File: src/rtl/mmio_uart.sv
// mmio_uart: memory-mapped 8N1 UART with TX/RX FIFOs, baud divisor,
// status flags, LED register and RX-level interrupt.

module mmio_uart_fifo #(
  parameter int DEPTH = 4,
  parameter int W     = 8
) (
  input  logic         clk,
  input  logic         rstn,
  input  logic         push_i,
  input  logic [W-1:0] data_i,
  input  logic         pop_i,
  output logic [W-1:0] data_o,
  output logic         full_o,
  output logic         empty_o
);

  localparam int AW = $clog2(DEPTH);
  localparam logic [AW:0] PONE = (AW+1)'(1);

  logic [W-1:0] mem_q [DEPTH];
  logic [AW:0]  wp_q;
  logic [AW:0]  rp_q;
  logic         do_push;
  logic         do_pop;

  assign empty_o = (wp_q == rp_q);
  // Same index, opposite wrap bit: the writer is a full lap ahead.
  assign full_o  = (wp_q[AW-1:0] == rp_q[AW-1:0]) &&
                   (wp_q[AW] != rp_q[AW]);
  assign do_pop  = pop_i & ~empty_o;
  assign do_push = push_i & (~full_o | do_pop);
  assign data_o  = mem_q[rp_q[AW-1:0]];

  always_ff @(posedge clk or negedge rstn) begin
    if (!rstn) begin
      wp_q <= '0;
      rp_q <= '0;
      for (int i = 0; i < DEPTH; i++) mem_q[i] <= '0;
    end else begin
      if (do_push) begin
        mem_q[wp_q[AW-1:0]] <= data_i;
        wp_q <= wp_q + PONE;
      end
      if (do_pop) rp_q <= rp_q + PONE;
    end
  end

endmodule

module mmio_uart #(
  parameter int CLOCK_RATE = 12_000_000,
  parameter int BAUD_RATE  = 9600,
  parameter int FIFO_DEPTH = 4,
  parameter int LED_WIDTH  = 8,
  parameter int DIV_WIDTH  = 16
) (
  input  logic                 clk,
  input  logic                 rstn,
  input  logic                 sel,
  input  logic                 wren,
  input  logic [3:0]           addr,
  input  logic [31:0]          wdata,
  output logic [31:0]          rdata,
  input  logic                 uart_rx,
  output logic                 uart_tx,
  output logic [LED_WIDTH-1:0] leds,
  output logic                 irq
);

  localparam int DIV_RST = CLOCK_RATE / BAUD_RATE;
  localparam logic [DIV_WIDTH-1:0] DIV_MIN = DIV_WIDTH'(4);
  localparam logic [DIV_WIDTH-1:0] ONE_D   = DIV_WIDTH'(1);

  typedef enum logic [1:0] {
    TX_IDLE, TX_START, TX_DATA, TX_STOP
  } tx_st_e;

  typedef enum logic [2:0] {
    RX_IDLE, RX_START, RX_DATA, RX_STOP, RX_WAIT
  } rx_st_e;

  logic [31:0]          rdata_q;
  logic [31:0]          rdata_d;
  logic [LED_WIDTH-1:0] leds_q;
  logic [DIV_WIDTH-1:0] div_q;
  logic [DIV_WIDTH-1:0] div_m1;
  logic [DIV_WIDTH-1:0] wdiv;
  logic                 ovr_q;
  logic                 ferr_q;

  logic rd_en;
  logic wr_en;
  logic flag_clr;
  logic unused_wdata;

  logic       txf_push;
  logic       txf_pop;
  logic [7:0] txf_data;
  logic       txf_full;
  logic       txf_empty;

  logic       rxf_push;
  logic       rxf_pop;
  logic [7:0] rxf_data;
  logic       rxf_full;
  logic       rxf_empty;

  tx_st_e               tx_st_q;
  logic                 tx_q;
  logic [DIV_WIDTH-1:0] tx_cnt_q;
  logic [2:0]           tx_bit_q;
  logic [7:0]           tx_sh_q;
  logic                 tx_idle;

  logic                 rx_m_q;
  logic                 rx_s_q;
  logic                 rx_p_q;
  rx_st_e               rx_st_q;
  logic [DIV_WIDTH-1:0] rx_cnt_q;
  logic [2:0]           rx_bit_q;
  logic [7:0]           rx_sh_q;
  logic                 rx_stop_tick;
  logic                 ovr_set;
  logic                 ferr_set;

  logic [31:0] leds_ext;
  logic [31:0] div_ext;
  logic [31:0] status;

  assign rd_en    = sel & ~wren;
  assign wr_en    = sel & wren;
  assign flag_clr = wr_en && (addr == 4'd2);
  assign wdiv     = wdata[DIV_WIDTH-1:0];
  assign div_m1   = div_q - ONE_D;
  assign unused_wdata = ^wdata;

  assign txf_push = wr_en && (addr == 4'd0);
  assign rxf_pop  = rd_en && (addr == 4'd0);

  mmio_uart_fifo #(.DEPTH(FIFO_DEPTH), .W(8)) u_txf (
    .clk     (clk),
    .rstn    (rstn),
    .push_i  (txf_push),
    .data_i  (wdata[7:0]),
    .pop_i   (txf_pop),
    .data_o  (txf_data),
    .full_o  (txf_full),
    .empty_o (txf_empty)
  );

  mmio_uart_fifo #(.DEPTH(FIFO_DEPTH), .W(8)) u_rxf (
    .clk     (clk),
    .rstn    (rstn),
    .push_i  (rxf_push),
    .data_i  (rx_sh_q),
    .pop_i   (rxf_pop),
    .data_o  (rxf_data),
    .full_o  (rxf_full),
    .empty_o (rxf_empty)
  );

  // A new frame is loaded from idle or at the end of a stop bit.
  assign txf_pop = ~txf_empty &&
                   ((tx_st_q == TX_IDLE) ||
                    ((tx_st_q == TX_STOP) && (tx_cnt_q == '0)));
  assign tx_idle = txf_empty && (tx_st_q == TX_IDLE);

  always_ff @(posedge clk or negedge rstn) begin
    if (!rstn) begin
      tx_st_q  <= TX_IDLE;
      tx_q     <= 1'b1;
      tx_cnt_q <= '0;
      tx_bit_q <= '0;
      tx_sh_q  <= '0;
    end else if (txf_pop) begin
      tx_st_q  <= TX_START;
      tx_q     <= 1'b0;
      tx_sh_q  <= txf_data;
      tx_cnt_q <= div_m1;
    end else begin
      case (tx_st_q)
        TX_IDLE: tx_q <= 1'b1;
        TX_START: begin
          if (tx_cnt_q == '0) begin
            tx_st_q  <= TX_DATA;
            tx_q     <= tx_sh_q[0];
            tx_bit_q <= '0;
            tx_cnt_q <= div_m1;
          end else begin
            tx_cnt_q <= tx_cnt_q - ONE_D;
          end
        end
        TX_DATA: begin
          if (tx_cnt_q == '0) begin
            tx_cnt_q <= div_m1;
            if (tx_bit_q == 3'd7) begin
              tx_st_q <= TX_STOP;
              tx_q    <= 1'b1;
            end else begin
              tx_q     <= tx_sh_q[1];
              tx_sh_q  <= {1'b0, tx_sh_q[7:1]};
              tx_bit_q <= tx_bit_q + 3'd1;
            end
          end else begin
            tx_cnt_q <= tx_cnt_q - ONE_D;
          end
        end
        TX_STOP: begin
          if (tx_cnt_q == '0) tx_st_q <= TX_IDLE;
          else tx_cnt_q <= tx_cnt_q - ONE_D;
        end
      endcase
    end
  end

  always_ff @(posedge clk or negedge rstn) begin
    if (!rstn) begin
      rx_m_q <= 1'b1;
      rx_s_q <= 1'b1;
      rx_p_q <= 1'b1;
    end else begin
      rx_m_q <= uart_rx;
      rx_s_q <= rx_m_q;
      rx_p_q <= rx_s_q;
    end
  end

  assign rx_stop_tick = (rx_st_q == RX_STOP) && (rx_cnt_q == '0);
  assign rxf_push     = rx_stop_tick & rx_s_q;
  assign ferr_set     = rx_stop_tick & ~rx_s_q;
  // Pop only succeeds when non-empty, so a full FIFO frees a slot iff popped.
  assign ovr_set      = rxf_push & rxf_full & ~rxf_pop;

  always_ff @(posedge clk or negedge rstn) begin
    if (!rstn) begin
      rx_st_q  <= RX_IDLE;
      rx_cnt_q <= '0;
      rx_bit_q <= '0;
      rx_sh_q  <= '0;
    end else begin
      case (rx_st_q)
        RX_IDLE: begin
          if (!rx_s_q && rx_p_q) begin
            rx_st_q  <= RX_START;
            rx_cnt_q <= (div_q >> 1) - ONE_D;
          end
        end
        RX_START: begin
          if (rx_cnt_q == '0) begin
            if (rx_s_q) begin
              rx_st_q <= RX_IDLE;
            end else begin
              rx_st_q  <= RX_DATA;
              rx_bit_q <= '0;
              rx_cnt_q <= div_m1;
            end
          end else begin
            rx_cnt_q <= rx_cnt_q - ONE_D;
          end
        end
        RX_DATA: begin
          if (rx_cnt_q == '0) begin
            rx_sh_q  <= {rx_s_q, rx_sh_q[7:1]};
            rx_cnt_q <= div_m1;
            if (rx_bit_q == 3'd7) rx_st_q <= RX_STOP;
            else rx_bit_q <= rx_bit_q + 3'd1;
          end else begin
            rx_cnt_q <= rx_cnt_q - ONE_D;
          end
        end
        RX_STOP: begin
          if (rx_cnt_q == '0) begin
            rx_st_q <= rx_s_q ? RX_IDLE : RX_WAIT;
          end else begin
            rx_cnt_q <= rx_cnt_q - ONE_D;
          end
        end
        RX_WAIT: if (rx_s_q) rx_st_q <= RX_IDLE;
        default: rx_st_q <= RX_IDLE;
      endcase
    end
  end

  assign leds_ext = 32'(leds_q);
  assign div_ext  = 32'(div_q);
  assign status   = {27'b0, ferr_q, ovr_q, ~rxf_empty, tx_idle, txf_full};

  always_comb begin
    rdata_d = '0;
    if (rd_en) begin
      unique case (addr)
        4'd0: if (!rxf_empty) rdata_d = {23'b0, 1'b1, rxf_data};
        4'd1: rdata_d = leds_ext;
        4'd2: rdata_d = status;
        4'd4: rdata_d = div_ext;
        default: rdata_d = '0;
      endcase
    end
  end

  always_ff @(posedge clk or negedge rstn) begin
    if (!rstn) begin
      rdata_q <= '0;
      leds_q  <= '0;
      div_q   <= DIV_WIDTH'(DIV_RST);
      ovr_q   <= 1'b0;
      ferr_q  <= 1'b0;
    end else begin
      rdata_q <= rdata_d;
      if (wr_en && (addr == 4'd1)) leds_q <= wdata[LED_WIDTH-1:0];
      if (wr_en && (addr == 4'd4)) div_q <= (wdiv < DIV_MIN) ? DIV_MIN : wdiv;
      ovr_q  <= ovr_set  | (ovr_q  & ~flag_clr);
      ferr_q <= ferr_set | (ferr_q & ~flag_clr);
    end
  end

  assign rdata   = rdata_q;
  assign uart_tx = tx_q;
  assign leds    = leds_q;
  assign irq     = ~rxf_empty;

endmodule

File: config.mk
export PLATFORM = asap7
export DESIGN_NAME = mmio_uart
export DESIGN_NICKNAME = d
export VERILOG_FILES = /design/src/rtl/mmio_uart.sv
export SDC_FILE = /design/constraint.sdc
export NUM_CORES = 1
export LEC_CHECK = 0
export BUFFER_PORTS_ARGS = -buffer_cell BUFx2_ASAP7_75t_R
export CORE_AREA = 1 1 16.9 20.2
export CORNER = WC
export DETAILED_ROUTE_END_ITERATION = 10
export DIE_AREA = 0 0 17.9 21.2
export GPL_TIMING_DRIVEN = 0
export HOLD_SLACK_MARGIN = 3.0
export PLACE_DENSITY_LB_ADDON = 0.2
export SKIP_LAST_GASP = 1
export SLEW_MARGIN = 0
export SYNTH_ARGS = -nofsm -noshare
export SYNTH_HDL_FRONTEND = slang
export SYNTH_HIERARCHICAL = 1
export SYNTH_MINIMUM_KEEP_SIZE = 0
export SYNTH_SLANG_ARGS = --single-unit
export TNS_END_PERCENT = 5
File: constraint.sdc
# times in ps, capacitances in fF
create_clock -name clk -period 770 [get_ports clk]
set_clock_uncertainty 10 [all_clocks]
set_input_delay 77 -clock clk [delete_from_list [all_inputs] [get_ports clk]]
set_output_delay 77 -clock clk [all_outputs]
set_load 0.5 [all_outputs]
Word-level counts from Yosys, hierarchy flattened
Index checks and enable logic that the tools add are counted.

Flip-flop bits (word level): 197. Input bits: 41. Output and inout bits: 42. Logic and storage cells: 210.

Add/sub/neg operators: 10. Order comparisons: 7. Equality and inequality tests: 37. Mux-type cells: 59. Bitwise gates (word level): 29. Reductions and logical operators: 39.

Operator list (number): $mux 16 (9); $pmux 32 s4 (1); $mux 8 (10); $bwmux 32 (2); $pmux 16 s4 (1); $sub 16x1->16 const B (3); $mux 3 (14); $bmux 8 s2 (2); $demux 8 s2 (2); $logic_not 16->1 (2); $mux 32 (1); $pmux 16 s2 (1); $ne 2x2->1 const B (11); $add 3x1->3 const B (6); $lt 16x3->1 const B (1); $sub 15x1->16 const B (1); $pmux 3 s5 (1); $reduce_and 5->1 (3); $logic_and 1x1->1 (14); $and 1x1->1 (12); $ge 3x3->1 const B (4); $mux 2 (6); $ne 3x2->1 const B (4); $not 2->3 (4); other kinds (35) (66).

Logic depth before layout (Yosys ltp)
Gate-level depths: netlist of run 1.

Depth after elaboration: 7. Depth in mapped cells: 13. Mapped depth without buffers: 9.

By module
The synthesis of run 1 kept the hierarchy.

By module, submodules not included: mmio_uart (instances 1, cells each 699, area an instance 97.992 µm², sequential area each 39.803 µm²); mmio_uart_fifo (instances 2, cells each 226, area an instance 31.230 µm², sequential area each 14.405 µm²).

Worst setup path before layout of run 1
Ideal clock, no wire load.

Kind: register to register. From: reg u_txf.wp_q[0]. To: reg u_txf.wp_q[2]. Library setup time: 34.4 ps. Arrival: 608.8 ps. Data required time: 725.6 ps. Slack: 116.8 ps. Stages on the path, launching flop included: 13. Buffers on the path: 3. Period minus slack after synthesis: 653.2 ps. Cell sequence: DFFASRHQNx1 -> XOR2x2 -> OR3x1 -> INVx1 -> INVx1 -> OA211x2 -> BUFx4f -> BUFx6f -> INVx1 -> AND4x1 -> BUFx3 -> NOR2x2 -> XNOR2x2.

Word-level cells in the longest chain between the ends: 6. Elaborated cells between the ends (all ways): 10. Classes of those cells: 1 x add/sub; 2 x eq/ne; 5 x bitwise; 2 x reduce/logical.

RTL lines: from (decl) (line 22) `logic [AW:0] wp_q;`; from (signal assigned) (line 43) `wp_q <= wp_q + PONE;`; $eq 3x3->1 (line 27) `assign empty_o = (wp_q == rp_q);`; via txf_empty (line 101) `logic txf_empty;`; $not 1->1 (line 164) `assign txf_pop = ~txf_empty &&`; $logic_and 1x1->1 (line 164); via txf_pop (line 98) `logic txf_pop;`; $and 1x1->1 (line 31) `assign do_pop = pop_i & ~empty_o;`; $or 1x1->1 (line 32) `assign do_push = push_i & (~full_o | do_pop);`; $and 1x1->1 (line 32).

The timed path passes the listed nets, and every way through them passes these cells. A chain may end at the register's enable or synchronous reset.

Worst setup path in the final report of run 1
Ends and elaborated chain as after synthesis.

==> out/metrics.yaml, run 1 <==
cap_violations: 0
cts.sinks: 181
post_route_cells_drive_above_1_share: 0.2999
antenna_cells: 0
startpoint_type: "flop"
ys.flop_type: "DFFASRHQNx1"
fp.dieH_um: 21.20
cpPeakStageDelay_ps: 133
crit_type: "reg2reg"
die_x_um: 17.90
synth_area_um2: 160.5
core_um2: 299.0
whs_endpoint: "ferr_q"
clock_latency_ps: 128
vias_per_cell: 7.236
grt_usage: 0.1074
io_buffers: 50
start_util: 0.5366
timing.critical_path.mode_cell: "INVx1"
wl_m2_um: 1248
fmax_mhz: 1391
postRouteAntennaNets: 0
relSlewSlack: 0.5451
cts_buffers: 17
path_cells: "XOR2x2, OR3x1, INVx1, INVx1, OA211x2, BUFx4f, BUFx6f, INVx1, AND4x1, BUFx3, NOR2x2, XNOR2x2"
grt_pass1_vias: 10400
worstReg2RegEnd: "u_txf/wp_q[2]"
wirelength_um: 3380
multi_input_area_um2: 75.57
routed-wl-m4_um: 282
hold_viol_final: 0
seqCellArea_um2: 68.61
synthArstFlopShare: 1.000
fin_nets: 1485
grt_pass1_wl_um: 5294
drc: 0
ys_seq_area_frac: 0.4276
yosys.area.top_type_share: 0.4276
reg2reg_slack_ps: 51
finalSetupTns_ps: 0
grt_overflow: 0
status: "finished clean"
power_density_mw_per_mm2: 3836
rsz0062_at_grt: "false"
cts_htree_levels: 4
synth_area_leaders: "DFFASRHQNx1, AO21x1, AND3x1"
clockBufferDepth: 2
setup_viol: 0
hold-path-cell-count: 4
die_area_um2: 379.5
endpoint_kind: "flop"
cp.required_ps: 861
drtIter0Drc: 330
syn_avg_cell_area_um2: 0.1394
gp_congestion: 0.5682
io_pins: 83
finalCritPeriodShare: 0.9335
min_path_type: "in2reg"
area_growth_pct: 15.42
dp_hpwl_um: 2484
grt_max_degree: 50
min_period_ps: 718.8
holdBufCountCts: 28
rows: 70
yosys.cell_types.count: 51
clk_pin_slew_worst_paths_ps: 25
drtPass1Iterations: 4
arrival_ps: 810
vdd_ir_drop_max_v: 0.002057
ys_warn_count: 34
cts_tree: "built"
final_cell_mix: "DFFASRHQNx1, TIEHIx1, INVx1, BUFx2, AO21x1"
n_fill_cell: 1631
cts_root_buf: "BUFx4"
crit_start: "u_txf/wp_q[0]"
cts_setup_buffers: 0
dr_wl_m3_um: 1788
slew_violations: 0
yosys.area.top_type: "DFFASRHQNx1"
r2r_start: "u_txf/wp_q[0]"
vias: 11560
cp_max_fo: 14
tightest_slew_ps: 145.6
p_total_uw: 710.3
p_leak_uw: 2.046
rr_worst_depth: 12
syn_inst: 1151
wl_per_cell_um: 2.116
crit_slowest_cell: "DFFASRHQNx1"
ys_ff_latch: 181
hold_path.startpoint: "wren"
layout make-up:
cell class / instances / area share
multi-input cells: 712 / 0.4080
flip-flops and latches: 181 / 0.3705
plain buffers: 95 / 0.04936
tie cells: 197 / 0.04653
repair buffers: 81 / 0.03873
inverters: 159 / 0.03755
clock buffers: 26 / 0.02448
well taps: 140 / 0.02204
clock inverters: 6 / 0.002755
cells by family (layout without fill, tap and decap cells):
kind of cell,after synthesis,in the layout,share of synthesized area
and+or+nand+nor,345,345,0.2033
AOI/OAI and AO/OA,320,320,0.2204
buffers and inverters,254,367,0.1003
DFF,181,181,0.4276
xor gates and xnor gates,47,47,0.04734
other,4,197,0.001090
cell usage after synthesis, types with 3 or more instances:
library cell / instances
AO222x2: 3
OA21x2: 53
NOR2x1: 61
OR4x1: 12
NAND2x2: 6
AO32x1: 15
NAND2x1: 53
OA211x2: 21
AO21x2: 40
AOI21x1: 17
OR2x2: 8
OR3x1: 27
AND2x2: 30
AND4x1: 24
XNOR2x2: 38
OAI22x1: 3
DFFASRHQNx1: 181
BUFx6f: 14
AND4x2: 5
AND3x1: 93
BUFx3: 15
BUFx4f: 4
AND5x1: 12
AO221x1: 15
OA222x2: 8
AOI211x1: 11
BUFx2: 57
NOR2x2: 3
TIEHIx1: 3
AO22x1: 9
INVx1: 159
AO21x1: 98
NAND3x1: 3
OAI21x1: 22
BUFx12f: 4
XOR2x2: 5
registers in the layout, summed over array words and instances (netlist names):
| register | flops |
|---|---|
| tx_st_q | 2 |
| u_txf/rp_q | 3 |
| rx_st_q | 3 |
| leds | 8 |
| rx_cnt_q | 16 |
| rx_sh_q | 8 |
| ferr_q | 1 |
| u_rxf/rp_q | 3 |
| tx_cnt_q | 16 |
| u_txf/wp_q | 3 |
| ovr_q | 1 |
| div_q | 16 |
| uart_tx | 1 |
| rx_m_q | 1 |
| tx_sh_q | 8 |
| u_rxf/mem_q | 32 |
| rx_bit_q | 3 |
| rdata | 16 |
| u_txf/mem_q | 32 |
| tx_bit_q | 3 |
| rx_s_q | 1 |
| rx_p_q | 1 |
| u_rxf/wp_q | 3 |
layer usage:
layer | share of wire | track usage | vias up
M7 | 0 | 0 | -
M6 | 0 | 0 | 0
M5 | 0.018 | 0.02067 | 0
M4 | 0.083 | 0.01979 | 61
M3 | 0.53 | 0.2292 | 685
M2 | 0.37 | 0.2531 | 6502
M1 | - | - | 4308
metrics by stage:
step / worst slack (ps) / util / hold WS (ps) / std cells / cell area (um^2)
5_1_grt: 34.18 / 0.6193 / 7.485 / 1597 / 185.2
6_report: 51.18 / 0.6193 / 10.89 / 1597 / 185.2
2_1_floorplan: 116.8 / - / 24.16 / 1344 / 168.9
4_1_cts: 56.87 / 0.6193 / 7.328 / 1597 / 185.2
3_5_place_dp: 59.12 / 0.5954 / 58.03 / 1537 / 178.0
3_3_place_gp: -57.13 / 0.5906 / 57.43 / 1534 / 176.6
report_power, final:
| part | internal, uW | leakage [uW] | total [uW] | switching [uW] |
|---|---|---|---|---|
| sequential | 206 | 0.393 | 236 | 29.7 |
| combinational | 144 | 1.55 | 300 | 155 |
| clock | 95.4 | 0.0979 | 174 | 78.2 |
| total | 445 | 2.05 | 710 | 263 |
worst max-delay path: cells and delay by family (launching register included):
kind	cells	cell delay (ps)
xor+xnor	2	110
buf+inv	6	224
flops	1	133
simple gates	3	145
compound gates	1	66
how the worst max path moves through the flow:
stage / to / slack [ps] / cells after the start
floorplan: u_txf/wp_q[2] / 117 / 12
global placement: uart_tx / -57 / 1
detailed placement: u_txf/wp_q[2] / 59 / 12
CTS: u_txf/wp_q[2] / 57 / 12
global route: u_txf/wp_q[2] / 34 / 12
finish: u_txf/wp_q[2] / 51 / 12
Note: power is estimated with default switching activity, not from simulation.
==> run 2, diff against run 1 <==
CTS_CLUSTER_SIZE = 25   (was not set)
PLACE_DENSITY_LB_ADDON = 0.05   (was 0.2)
==> out/metrics.yaml, run 2 (synthesis results as in run 1) <==
postRouteAntennaNets: 0  # unchanged
wirelength_um: 3375  # -0.15%
grt_usage: 0.1073  # -0.0001300
fin_util: 0.6194  # about the same
cap_violations: 0  # unchanged
rsz0062_at_grt: "false"
p_leak_uw: 2.037  # -0.44%
clockBufferDepth: 2  # unchanged
worst-path-buf-inv: 6  # unchanged
die_x_um: 17.90  # unchanged
rows: 70  # unchanged
vias: 11480  # -0.63%
final_cell_mix: "DFFASRHQNx1, TIEHIx1, INVx1, BUFx2, AO21x1"
design_area_um2: 185.2  # about the same
grt_max_degree: 67  # +34%
vias_per_cell: 7.190  # -0.63%
post_route_cells_drive_above_1_share: 0.2999  # unchanged
cp_max_fo: 14  # unchanged
io_buffers: 50  # unchanged
min_path_type: "in2reg"
crit_start: "u_txf/wp_q[0]"
reg.largest.list: "u_rxf/mem_q x32, u_txf/mem_q x32"
cts_htree_levels: 4  # unchanged
crit_type: "reg2reg"
grt_overflow: 0  # unchanged
grt_pass1_vias: 10230  # -1.7%
clock_latency_ps: 127  # about the same
startpoint_type: "flop"
vdd_ir_drop_max_v: 0.002434  # +18%
cp.required_ps: 854  # -7 ps
fmax_mhz: 1373  # -1.3%
cpPeakStageDelay_ps: 128  # -5 ps
status: "finished clean"
r2r_start: "u_txf/wp_q[0]"
fp.dieH_um: 21.20  # unchanged
core_um2: 299.0  # unchanged
start_util: 0.5366  # unchanged
dr_wl_m3_um: 1740  # -2.7%
place_ws_ps: 58.53  # -0.5838 ps
power_density_mw_per_mm2: 3810  # -0.66%
cts_root_buf: "BUFx4"
path_cells: "XOR2x2, OR3x1, INVx1, INVx1, OA211x2, BUFx4f, BUFx6f, INVx1, AND4x1, BUFx3, NOR2x2, XNOR2x2"
hold_path.startpoint: "wdata[15]"
hold_viol_final: 0  # unchanged
slew_violations: 0  # unchanged
arrival_ps: 812  # +2 ps
antenna_cells: 0  # unchanged
drc: 0  # unchanged
dp_hpwl_um: 2484  # unchanged
setup_slack_ps: 41.86  # -9.319 ps
clk_pin_slew_worst_paths_ps: 27  # +2 ps
setup_viol: 0  # unchanged
cts.sinks: 181  # unchanged
wl_per_cell_um: 2.113  # -0.15%
min_period_ps: 728.1  # +9.319 ps
relSlewSlack: 0.5434  # -0.001658
die_area_um2: 379.5  # unchanged
finalSetupTns_ps: 0  # unchanged
cts_tree: "built"
dpl_cell_area_um2: 177.9  # about the same
crit_slowest_cell: "DFFASRHQNx1"
tightest_slew_ps: 146.1  # +0.5305 ps
p_total_uw: 705.7  # -0.66%
ctsResizeCount: 0
fin_nets: 1485  # unchanged
grt_pass1_wl_um: 5265  # -0.55%
timing.critical_path.mode_cell: "INVx1"
critPathTopFamily: "buffers and inverters"
routed-wl-m4_um: 278  # -1.4%
cts_buffers: 17  # unchanged
drtPass1Iterations: 4  # unchanged
endpoint_kind: "flop"
wl_m2_um: 1291  # +3.4%
finalCritPeriodShare: 0.9456  # +0.01210
io_pins: 83  # unchanged
area_growth_pct: 15.43  # about the same
gp_congestion: 0.5839  # +2.8%
drtIter0Drc: 307  # -7.0%
run 2: cell types whose count changed in the layout (fill, tap and decap cells not counted):
cell	previous run	this run
BUFx8	6	2
INVx4	2	6
BUFx2	137	135
BUFx16f	0	1
BUFx24	3	2
BUFx6f	15	14
CKINVDCx5p33	0	1
CKINVDCx6p67	0	1
INVx5	0	1
run 2: report_power, final:
group	switching, uW	leakage [uW]	internal [uW]
Clock	85.8	0.0936	83.4
Sequential	29.4	0.393	206
Combinational	155	1.55	143
Total	271	2.04	433
run 2: path summary, 6_finish.rpt:
path | slack [ps] | cells after the start | end
hold reg to reg | 60 | 1 | rx_s_q
hold / removal | 11 | 3 | div_q[15]
setup reg to reg | 42 | 12 | u_txf/wp_q[2]
min in group asynchronous | 14 | 4 | u_rxf/mem_q[17]
setup / recovery | 42 | 12 | u_txf/wp_q[2]
max in group asynchronous | 623 | 5 | rx_s_q
run 2: metrics by stage:
stage	hold slack, ps	instances
3_5_place_dp	59.80	1537
5_1_grt	5.222	1597
4_1_cts	9.148	1597
6_report	10.73	1597
2_1_floorplan	24.16	1344
3_3_place_gp	58.45	1534
run 2: repair_timing:
action,CTS,global route
setup buffers,0,0
hold buffers,28,0
endpoints found under the hold margin,167,0
setup endpoints to repair,0,0
run 2: final cells by class:
| type | count | area [um^2] |
|---|---|---|
| Buffer | 95 | 9.142 |
| Fill cell | 1669 | 113.8 |
| Tap cell | 140 | 4.082 |
| Clock inverter | 13 | 1.633 |
| Clock buffer | 19 | 3.616 |
| Multi-Input combinational cell | 712 | 75.57 |
| Timing Repair Buffer | 81 | 6.984 |
| Inverter | 159 | 6.955 |
| Tie cell | 197 | 8.617 |
| Sequential cell | 181 | 68.61 |
run 2: worst register-to-register path, stage by stage (launching register included):
cell and delay, ps:
DFFASRHQNx1 128, XOR2x2 57, OR3x1 65, INVx1 53, INVx1 37, OA211x2 66, BUFx4f 40, BUFx6f 41
INVx1 18, AND4x1 41, BUFx3 43, NOR2x2 42, XNOR2x2 52
run 2: layer usage:
| layer | GRT usage | vias up | part of all wire |
|---|---|---|---|
| M1 | - | 4309 | - |
| M2 | 0.2646 | 6451 | 0.38 |
| M3 | 0.2191 | 663 | 0.52 |
| M4 | 0.02072 | 60 | 0.082 |
| M5 | 0.02057 | 0 | 0.019 |
| M6 | 0 | 0 | 0 |
| M7 | 0 | - | 0 |
==> run 3, diff against run 2 <==
CORE_AREA = 1 1 16.7 20.1   (was 1 1 16.9 20.2)
DIE_AREA = 0 0 17.7 21.1   (was 0 0 17.9 21.2)
SYNTH_HIERARCHICAL = not set   (was 1)
SYNTH_MINIMUM_KEEP_SIZE = not set   (was 0)
==> out/metrics.yaml, run 3 <==
min_path_type: "in2async"
drtIter0Drc: 245  # -20%
wirelength_um: 3378  # about the same
finalSetupTns_ps: 0  # unchanged
slew_violations: 0  # unchanged
ys.flop_type: "DFFASRHQNx1"
grt_overflow: 0  # unchanged
place_inst: 1483  # -3.5%
post_route_cells_drive_above_1_share: 0.3255  # +0.02557
startpoint_type: "flop"
ctsResizeCount: 0  # unchanged
postRouteAntennaNets: 0  # unchanged
reg.largest.list: "u_rxf.mem_q x32, u_txf.mem_q x32"
fin_nets: 1433  # -3.5%
dp_hpwl_um: 2520  # +1.4%
area_growth_pct: 16.12
vias: 11190  # -2.6%
drc: 0  # unchanged
grt_max_degree: 59  # -12%
vias_per_cell: 7.247  # +0.79%
p_total_uw: 719.2  # +1.9%
power_density_mw_per_mm2: 3929  # +3.1%
cap_violations: 0  # unchanged
synth.most_common_cell: "DFFASRHQNx1"
cp.required_ps: 854  # about the same
p_leak_uw: 2.032  # -0.23%
synth_area_um2: 157.6  # -1.8%
ys_warn_count: 1  # -97%
n_fill_cell: 1684  # +0.90%
io_buffers: 50  # unchanged
grt_usage: 0.1089  # +0.001587
rows: 70  # unchanged
core_um2: 296.0  # -1.0%
setup_viol: 0  # unchanged
crit_type: "reg2reg"
yosys.cell_types.count: 46  # -9.8%
grt_pass1_vias: 10050  # -1.7%
clk_pin_slew_worst_paths_ps: 28  # about the same
cts_tree: "built"
antenna_cells: 0  # unchanged
yosys.area.top_type_share: 0.4353  # +0.007633
fmax_mhz: 1774  # +29%
ys_ff_latch: 181  # unchanged
syn_inst: 1095  # -4.9%
ys_seq_area_frac: 0.4353  # +0.007633
cp_max_fo: 10  # -4
setup_slack_ps: 206.3  # +164.4 ps
cts_buffers: 17  # unchanged
status: "finished clean"
tightest_slew_ps: 169.0  # +22.93 ps
place_ws_ps: 216.5  # +157.9 ps
hold_viol_final: 0  # unchanged
min_period_ps: 563.7  # -164.4 ps
rsz0062_at_grt: "false"
vdd_ir_drop_max_v: 0.001947  # -20%
yosys.area.top_type: "DFFASRHQNx1"
syn_avg_cell_area_um2: 0.1440  # +3.3%
grt_pass1_wl_um: 5237  # -0.53%
finalCritPeriodShare: 0.7321  # -0.2135
fp.dieH_um: 21.10  # -0.47%
reg2reg_slack_ps: 206  # +164 ps
io_pins: 83  # unchanged
cts.sinks: 181  # unchanged
start_util: 0.5326  # -0.003957
gp_congestion: 0.5612  # -3.9%
final_cells: 1544  # -3.3%
wl_per_cell_um: 2.188  # +3.5%
synth_area_leaders: "DFFASRHQNx1, AO21x1, AOI21x1"
fin_util: 0.6185  # -0.0008830
clock_latency_ps: 128  # about the same
final_cell_mix: "DFFASRHQNx1, TIEHIx1, BUFx2, INVx1, AO21x1"
cts_root_buf: "BUFx4"
drtPass1Iterations: 6  # +2
arrival_ps: 648  # -164 ps
cts_htree_levels: 4  # unchanged
clockBufferDepth: 2  # unchanged
die_x_um: 17.70  # -1.1%
die_area_um2: 373.5  # -1.6%
synthArstFlopShare: 1.000  # unchanged
synthTopCellsByCount: "DFFASRHQNx1, INVx1, AO21x1, NAND2x1, AND2x2"
relSlewSlack: 0.4718  # -0.07164
endpoint_kind: "flop"
run 3: layout make-up:
type | count | area (um^2) | share of cell area
clock inverters | 11 | 1.735 | 0.009478
flip-flops and latches | 181 | 68.61 | 0.3748
multi-input cells | 724 | 76.98 | 0.4205
well taps | 140 | 4.082 | 0.02230
plain buffers | 91 | 7.713 | 0.04213
repair buffers | 83 | 7.246 | 0.03959
tie cells | 197 | 8.617 | 0.04707
clock buffers | 20 | 3.820 | 0.02087
inverters | 97 | 4.243 | 0.02318
run 3: logic make-up (layout without fill, tap and decap cells):
kind of cell,after synthesis,count (layout),share of synthesized area
simple gates,347,347,0.2056
compound gates,330,330,0.2349
buf+inv,188,302,0.07584
flops,181,181,0.4353
xor+xnor,47,47,0.04782
other cells,2,197,0.0005549
run 3: per-stage QoR:
stage	hold slack (ps)	cell area (um^2)
global route	7.446	183.1
finish	11.73	183.1
CTS	8.457	183.1
detailed placement	59.05	175.3
global placement	57.60	173.9
floorplan	24.16	166.2
run 3: power by group:
group	internal (uW)	total [uW]	switching, uW
Clock	87.4	174	86.4
Sequential	228	261	32.5
Combinational	144	284	139
run 3: final timing paths:
path / from / endpoint / cells past startpoint
hold reg to reg: rx_m_q / rx_s_q / 1
min in group clk: wdata[7] / u_txf.mem_q[31] / 3
max in group asynchronous: rstn / div_q[6] / 5
setup reg to reg: u_txf.wp_q[0] / tx_cnt_q[6] / 8
setup / recovery: u_txf.wp_q[0] / tx_cnt_q[6] / 8
hold / removal: rstn / u_rxf.mem_q[18] / 4
run 3: what timing repair did:
item                                   in CTS  in global routing
hold buffers                               30                  0
endpoints found under the hold margin     155                  0
setup buffers                               0                  0
run 3: per-layer routing:
layer	track usage	up-vias	routed length, um
M7	0	-	0
M6	0	0	0
M4	0.01965	69	276
M3	0.2443	601	1842
M5	0.02155	0	66
M2	0.2419	6367	1193
M1	-	4153	-
run 3: worst max-delay path, stage by stage, from the launching register on:
cell	delay, ps
DFFASRHQNx1	122
XNOR2x2	73
AND3x1	27
BUFx3	37
NAND2x1	60
AND3x1	55
BUFx3	41
BUFx3	51
AO221x1	52
